File: config.mk
export PLATFORM = ihp-sg13g2
export DESIGN_NAME = sdr_init_seq
export DESIGN_NICKNAME = d
export VERILOG_FILES = /design/src/rtl/sdr_init_seq.sv
export SDC_FILE = /design/constraint.sdc
export NUM_CORES = 1
export LEC_CHECK = 0
export BUFFER_PORTS_ARGS = -buffer_cell sg13g2_buf_2
export CAP_MARGIN = 20
export CELL_PAD_IN_SITES_DETAIL_PLACEMENT = 1
export CELL_PAD_IN_SITES_GLOBAL_PLACEMENT = 1
export CORE_ASPECT_RATIO = 1.75
export CORE_UTILIZATION = 44
export CTS_CLUSTER_DIAMETER = 40
export DETAILED_ROUTE_END_ITERATION = 10
export PLACE_DENSITY_LB_ADDON = 0.1
export SETUP_SLACK_MARGIN = 0.3
export SYNTH_ARGS = -nofsm -noshare
export SYNTH_HDL_FRONTEND = slang
export SYNTH_SLANG_ARGS = --single-unit
File: constraint.sdc
create_clock -name clk -period 1.3 [get_ports clk]
set_input_delay 0.065 -clock clk [delete_from_list [all_inputs] [get_ports clk]]
set_output_delay 0.065 -clock clk [all_outputs]
set_load 0.05 [all_outputs]
File: src/rtl/sdr_init_seq.sv
// SDRAM power-up sequencer: PWRUP NOP wait, PRE-all, NUM_AREF x AREF, MRS, then init_done.
// Latency: all outputs registered; command for a cycle is decided at the preceding clock edge.
// Backpressure: none; cfg_sdr_en low aborts to IDLE (DESELECT, cke=0) on the next edge.
//
// Ports:
//   clk, reset_n                    clock, async active-low reset
//   cfg_sdr_en                      start/hold enable
//   cfg_sdr_mode_reg                MRS value, sampled on the edge that issues MRS
//   cfg_sdr_trp_d, cfg_sdr_trcar_d  PRE / AREF spacing, latched at start (0 acts as 1)
//   sdr_init_done                   level, high while in DONE
//   sdr_cke, sdr_cs_n, sdr_ras_n, sdr_cas_n, sdr_we_n, sdr_ba, sdr_addr   SDRAM command bus
module sdr_init_seq #(
    parameter int PWRUP_CYC  = 100,
    parameter int NUM_AREF   = 2,
    parameter int TMRD       = 2,
    parameter int SDR_ADDR_W = 13
) (
    input  logic                  clk,
    input  logic                  reset_n,
    input  logic                  cfg_sdr_en,
    input  logic [12:0]           cfg_sdr_mode_reg,
    input  logic [3:0]            cfg_sdr_trp_d,
    input  logic [3:0]            cfg_sdr_trcar_d,
    output logic                  sdr_init_done,
    output logic                  sdr_cke,
    output logic                  sdr_cs_n,
    output logic                  sdr_ras_n,
    output logic                  sdr_cas_n,
    output logic                  sdr_we_n,
    output logic [1:0]            sdr_ba,
    output logic [SDR_ADDR_W-1:0] sdr_addr
);

    localparam int              PW_W      = $clog2(PWRUP_CYC + 1);
    localparam logic [PW_W-1:0] PWR_LOAD  = PW_W'(PWRUP_CYC - 1);
    localparam logic [2:0]      AREF_LAST = 3'(NUM_AREF - 1);
    localparam logic [3:0]      MRD_LOAD  = 4'(TMRD - 1);

    localparam logic [3:0] CMD_DESEL = 4'b1111;
    localparam logic [3:0] CMD_NOP   = 4'b0111;
    localparam logic [3:0] CMD_PRE   = 4'b0010;
    localparam logic [3:0] CMD_AREF  = 4'b0001;
    localparam logic [3:0] CMD_MRS   = 4'b0000;

    typedef enum logic [3:0] {
        S_IDLE,
        S_PWRUP,
        S_PRE,
        S_WAIT_TRP,
        S_AREF,
        S_WAIT_TRCAR,
        S_MRS,
        S_WAIT_MRD,
        S_DONE
    } state_t;

    state_t                  state;
    state_t                  state_nxt;
    logic [PW_W-1:0]         pwr_cnt;
    logic [3:0]              sp_cnt;
    logic [2:0]              aref_cnt;
    logic [3:0]              trp_m1;
    logic [3:0]              trcar_m1;

    logic                    cke_nxt;
    logic                    done_nxt;
    logic [3:0]              cmd_nxt;
    logic [1:0]              ba_nxt;
    logic [SDR_ADDR_W-1:0]   addr_nxt;

    // Next state plus the decode of the command bus for the cycle after the edge.
    // Outputs are a function of state_nxt so they register in step with the state.
    always_comb begin
        state_nxt = state;
        cke_nxt   = 1'b1;
        done_nxt  = 1'b0;
        cmd_nxt   = CMD_NOP;
        ba_nxt    = 2'b00;
        addr_nxt  = '0;

        case (state)
            S_IDLE:       state_nxt = S_PWRUP;
            S_PWRUP:      if (pwr_cnt == '0) state_nxt = S_PRE;
            S_PRE,
            S_WAIT_TRP:   state_nxt = (sp_cnt == 4'd0) ? S_AREF : S_WAIT_TRP;
            S_AREF,
            S_WAIT_TRCAR: begin
                if (sp_cnt != 4'd0)              state_nxt = S_WAIT_TRCAR;
                else if (aref_cnt == AREF_LAST)  state_nxt = S_MRS;
                else                             state_nxt = S_AREF;
            end
            S_MRS,
            S_WAIT_MRD:   state_nxt = (sp_cnt == 4'd0) ? S_DONE : S_WAIT_MRD;
            S_DONE:       state_nxt = S_DONE;
            default:      state_nxt = S_IDLE;
        endcase

        // Enable low overrides everything: abort to IDLE without a partial command.
        if (!cfg_sdr_en) state_nxt = S_IDLE;

        case (state_nxt)
            S_IDLE: begin
                cke_nxt = 1'b0;
                cmd_nxt = CMD_DESEL;
            end
            S_PRE: begin
                cmd_nxt      = CMD_PRE;
                addr_nxt[10] = 1'b1;
            end
            S_AREF:  cmd_nxt = CMD_AREF;
            S_MRS: begin
                cmd_nxt  = CMD_MRS;
                addr_nxt = SDR_ADDR_W'(cfg_sdr_mode_reg);
            end
            S_DONE:  done_nxt = 1'b1;
            default: cmd_nxt = CMD_NOP;
        endcase
    end

    always_ff @(posedge clk or negedge reset_n) begin
        if (!reset_n) begin
            state <= S_IDLE;
        end else begin
            state <= state_nxt;
        end
    end

    // Timing latch (stored as N-1 with 0 treated as 1) and the three counters.
    always_ff @(posedge clk or negedge reset_n) begin
        if (!reset_n) begin
            pwr_cnt  <= PWR_LOAD;
            sp_cnt   <= 4'd0;
            aref_cnt <= 3'd0;
            trp_m1   <= 4'd0;
            trcar_m1 <= 4'd0;
        end else begin
            if (state == S_IDLE && state_nxt == S_PWRUP) begin
                trp_m1   <= (cfg_sdr_trp_d   == 4'd0) ? 4'd0 : cfg_sdr_trp_d   - 4'd1;
                trcar_m1 <= (cfg_sdr_trcar_d == 4'd0) ? 4'd0 : cfg_sdr_trcar_d - 4'd1;
            end

            if (state == S_IDLE)
                pwr_cnt <= PWR_LOAD;
            else if (state == S_PWRUP && pwr_cnt != '0)
                pwr_cnt <= pwr_cnt - 1'b1;

            // Loaded with spacing-1 on the edge that issues a command; the next
            // command goes out when it has drained to zero.
            case (state_nxt)
                S_PRE:   sp_cnt <= trp_m1;
                S_AREF:  sp_cnt <= trcar_m1;
                S_MRS:   sp_cnt <= MRD_LOAD;
                default: if (sp_cnt != 4'd0) sp_cnt <= sp_cnt - 4'd1;
            endcase

            // aref_cnt holds the index of the most recent AREF (0-based), so it
            // never exceeds NUM_AREF-1 and cannot wrap.
            if (state_nxt == S_PRE)
                aref_cnt <= 3'd0;
            else if (state_nxt == S_AREF && (state == S_AREF || state == S_WAIT_TRCAR))
                aref_cnt <= aref_cnt + 3'd1;
        end
    end

    always_ff @(posedge clk or negedge reset_n) begin
        if (!reset_n) begin
            sdr_init_done <= 1'b0;
            sdr_cke       <= 1'b0;
            {sdr_cs_n, sdr_ras_n, sdr_cas_n, sdr_we_n} <= CMD_DESEL;
            sdr_ba        <= 2'b00;
            sdr_addr      <= '0;
        end else begin
            sdr_init_done <= done_nxt;
            sdr_cke       <= cke_nxt;
            {sdr_cs_n, sdr_ras_n, sdr_cas_n, sdr_we_n} <= cmd_nxt;
            sdr_ba        <= ba_nxt;
            sdr_addr      <= addr_nxt;
        end
    end

endmodule

==> impl_metrics.tcl <==
set metrics [dict create \
    cp-start-kind "flop" \
    hold_class "in2reg" \
    slew_viol_final 0 \
    cellPowerDensity_mw_per_mm2 572 \
    core_area_mm2 0.00842 \
    initial_utilization 0.448 \
    criticalPathCategory "reg2reg" \
    gp_congestion 0.501 \
    grt_usage 0.0775 \
    finalHoldViolCount 0 \
    drtIter0Drc 129 \
    place_ws_ns -0.0387 \
    period_share 1.06 \
    final-setup-viol-count 9 \
    tap-cell-count 0 \
    final_common_cell "buf_2" \
    n_antenna_cell 0 \
    cts.sinks 44 \
    synth_top_area_frac 0.572 \
    violations "setup timing" \
    synth_area_mm2 0.00377 \
    drv_cap 0 \
    ir_drop_mv 6.12 \
    avgRoutedWirePerCell_um 25.7 \
    tns_ns -0.533 \
    fanout_violations 0 \
    tightestPinTransition_ns 0.284 \
    fin_util 0.633 \
    status "finished, violations left" \
    finalClockSkew_ns 0.00671 \
    crit_path_end_kind "flop" \
    p_leak_nw 193 \
    rows 32 \
    drive_gt1_frac 0.346 \
    hpwl_um 6160 \
    cts_tree "built" \
    drc_errors 0 \
    clk-insertion-delay-late_ns 0.24 \
    maxSlewHeadroom 0.887 \
    antenna_found_initial 0 \
    die_h_um 157 \
    grt_max_degree 9 \
    whs_ns 0.0316 \
    synth_top_area_cell "dfrbpq_1" \
    fin_nets 363 \
    mostFrequentLayoutCells "buf_2 (53), buf_1 (46), dfrbpq_1 (35)" \
    crit_arrival_ns 1.50 \
    dr_total_vias 1935 \
    grt_overflow 0 \
    path_clk_slew_ns 0.05 \
    ios 45 \
    grt_pass1_vias 1866 \
    syn_avg_cell_area_um2 17.8 \
    root_buffer "buf_4" \
    ys_seq_area_frac 0.572 \
    yosys_warnings 1 \
    cts_buffers 9 \
    synth_area_leaders "dfrbpq_1 (57%), and2_1 (4.3%), o21ai_1 (3.9%)" \
    crit_fanout 4 \
    ys_ff_latch 44 \
    nFillCells 550 \
    dieArea_mm2 0.0165 \
    antenna_left 0 \
    min_period_ns 1.37 \
    setup_slack_ns -0.0730 \
    io_buffers 42 \
    area_growth_pct 41.5 \
    ys_types 32 \
    viasPerCell 5.63 \
    clock_path_buffers 2 \
    drt_pass1_iterations 4 \
    max_freq_ghz 0.728 \
    htree_levels 3 \
    grt_pass1_wl_um 13300 \
    postSynthCellCount 212 \
    die_width_um 105 \
    required_ns 1.43 \
    drt_wl_total_um 8840 \
    rsz0062_at_grt "yes" \
]
## stage by stage
| step | instances | power [W] | cell area (um^2) |
|---|---|---|---|
| after CTS | 331 | 0.00302 | 5090 |
| after global routing | 344 | 0.00318 | 5330 |
| after floorplan | 213 | 0.00220 | 3840 |
| after detailed placement | 285 | 0.00234 | 4420 |
| final | 344 | 0.00305 | 5330 |
| after global placement | 285 | 0.00232 | 4420 |
## cells in the mapped netlist
cell type and instances:
mux2_2 1, or4_1 2, and4_1 1, o21ai_1 16, nand2_1 18, a221oi_1 1, or2_1 1, a22oi_1 1
a21oi_1 11, nor4_2 2, nor4_1 1, buf_2 1, dfrbpq_1 44, nand4_1 2, buf_1 4, mux2_1 2
a21o_1 8, nand3_1 7, nor2b_2 1, nand2b_1 3, nor2_1 19, nor2b_1 4, xor2_1 5, xnor2_1 3
nor3_2 1, nor3_1 13, buf_4 1, tielo 1, inv_1 11, and2_1 18, nand3b_1 7, and3_1 2
## report_power, final
group	switching [W]	internal, W	total, W
registers	0.0000510	0.00196	0.00201
logic	0.000215	0.000218	0.000433
clock network	0.000317	0.000289	0.000606
## worst max-delay path, cell delays in order (launching register included)
cell and delay (ns):
dfrbpq_2 0.19, or4_1 0.25, buf_4 0.10, buf_1 0.07, o21ai_1 0.11, buf_1 0.11, a21oi_2 0.05, nor3_2 0.13
buf_8 0.11, nor2_2 0.04, a21o_1 0.10
## timing repair
action / in CTS / in global routing
hold buffers: 13 / 0
endpoints found under the setup margin: 39 / 42
setup buffers: 17 / 13
resized for setup: 29 / 23
hold endpoints to repair: 13 / 0
pin swaps: 18 / 15
## logic make-up after synthesis
logic type,share of synthesized area
AND/OR/NAND/NOR,0.252
other,0.00193
XOR/XNOR,0.0308
flip-flops,0.572
multiplexers,0.0149
buffers and inverters,0.0299
AO/OA/AOI/OAI,0.0987
## final timing paths
kind / startpoint / endpoint / slack, ns / depth (start not counted)
min reg2reg: trcar_m1[2] / trcar_m1[2] / 0.30 / 2
max: sp_cnt[1] / sp_cnt[3] / -0.07 / 10
max reg2reg: sp_cnt[1] / sp_cnt[3] / -0.07 / 10
max in group asynchronous: reset_n / state[0] / 0.85 / 3
min in group asynchronous: reset_n / aref_cnt[0] / 0.05 / 1
min: cfg_sdr_trp_d[3] / trp_m1[3] / 0.03 / 3
## routing by layer
| metal | track usage | wire, um | vias up |
|---|---|---|---|
| Metal1 | - | - | 1015 |
| Metal2 | 0.247 | 5800 | 900 |
| Metal3 | 0.0848 | 2890 | 20 |
| Metal4 | 0 | 149 | 0 |
| Metal5 | 0 | 0 | - |
## state kept, by name, summed over array words and instances (netlist names)
signal	cells
trp_m1	4
state	3
sdr_cke	1
sp_cnt	4
sdr_cs_n	1
sdr_we_n	1
sdr_init_done	1
pwr_cnt	7
sdr_cas_n	1
sdr_ras_n	1
aref_cnt	3
sdr_addr	13
trcar_m1	4
## area by class of cell
| class | instances | area [um^2] | area share |
|---|---|---|---|
| Clock buffer | 12 | 152 | 0.0286 |
| Clock inverter | 4 | 21.8 | 0.00408 |
| Inverter | 11 | 61.7 | 0.0116 |
| Multi-Input combinational cell | 150 | 1630 | 0.305 |
| Sequential cell | 44 | 2170 | 0.407 |
| Tie cell | 2 | 14.5 | 0.00272 |
| Timing Repair Buffer | 121 | 1280 | 0.241 |
Note: power is estimated with default switching activity, not from simulation.
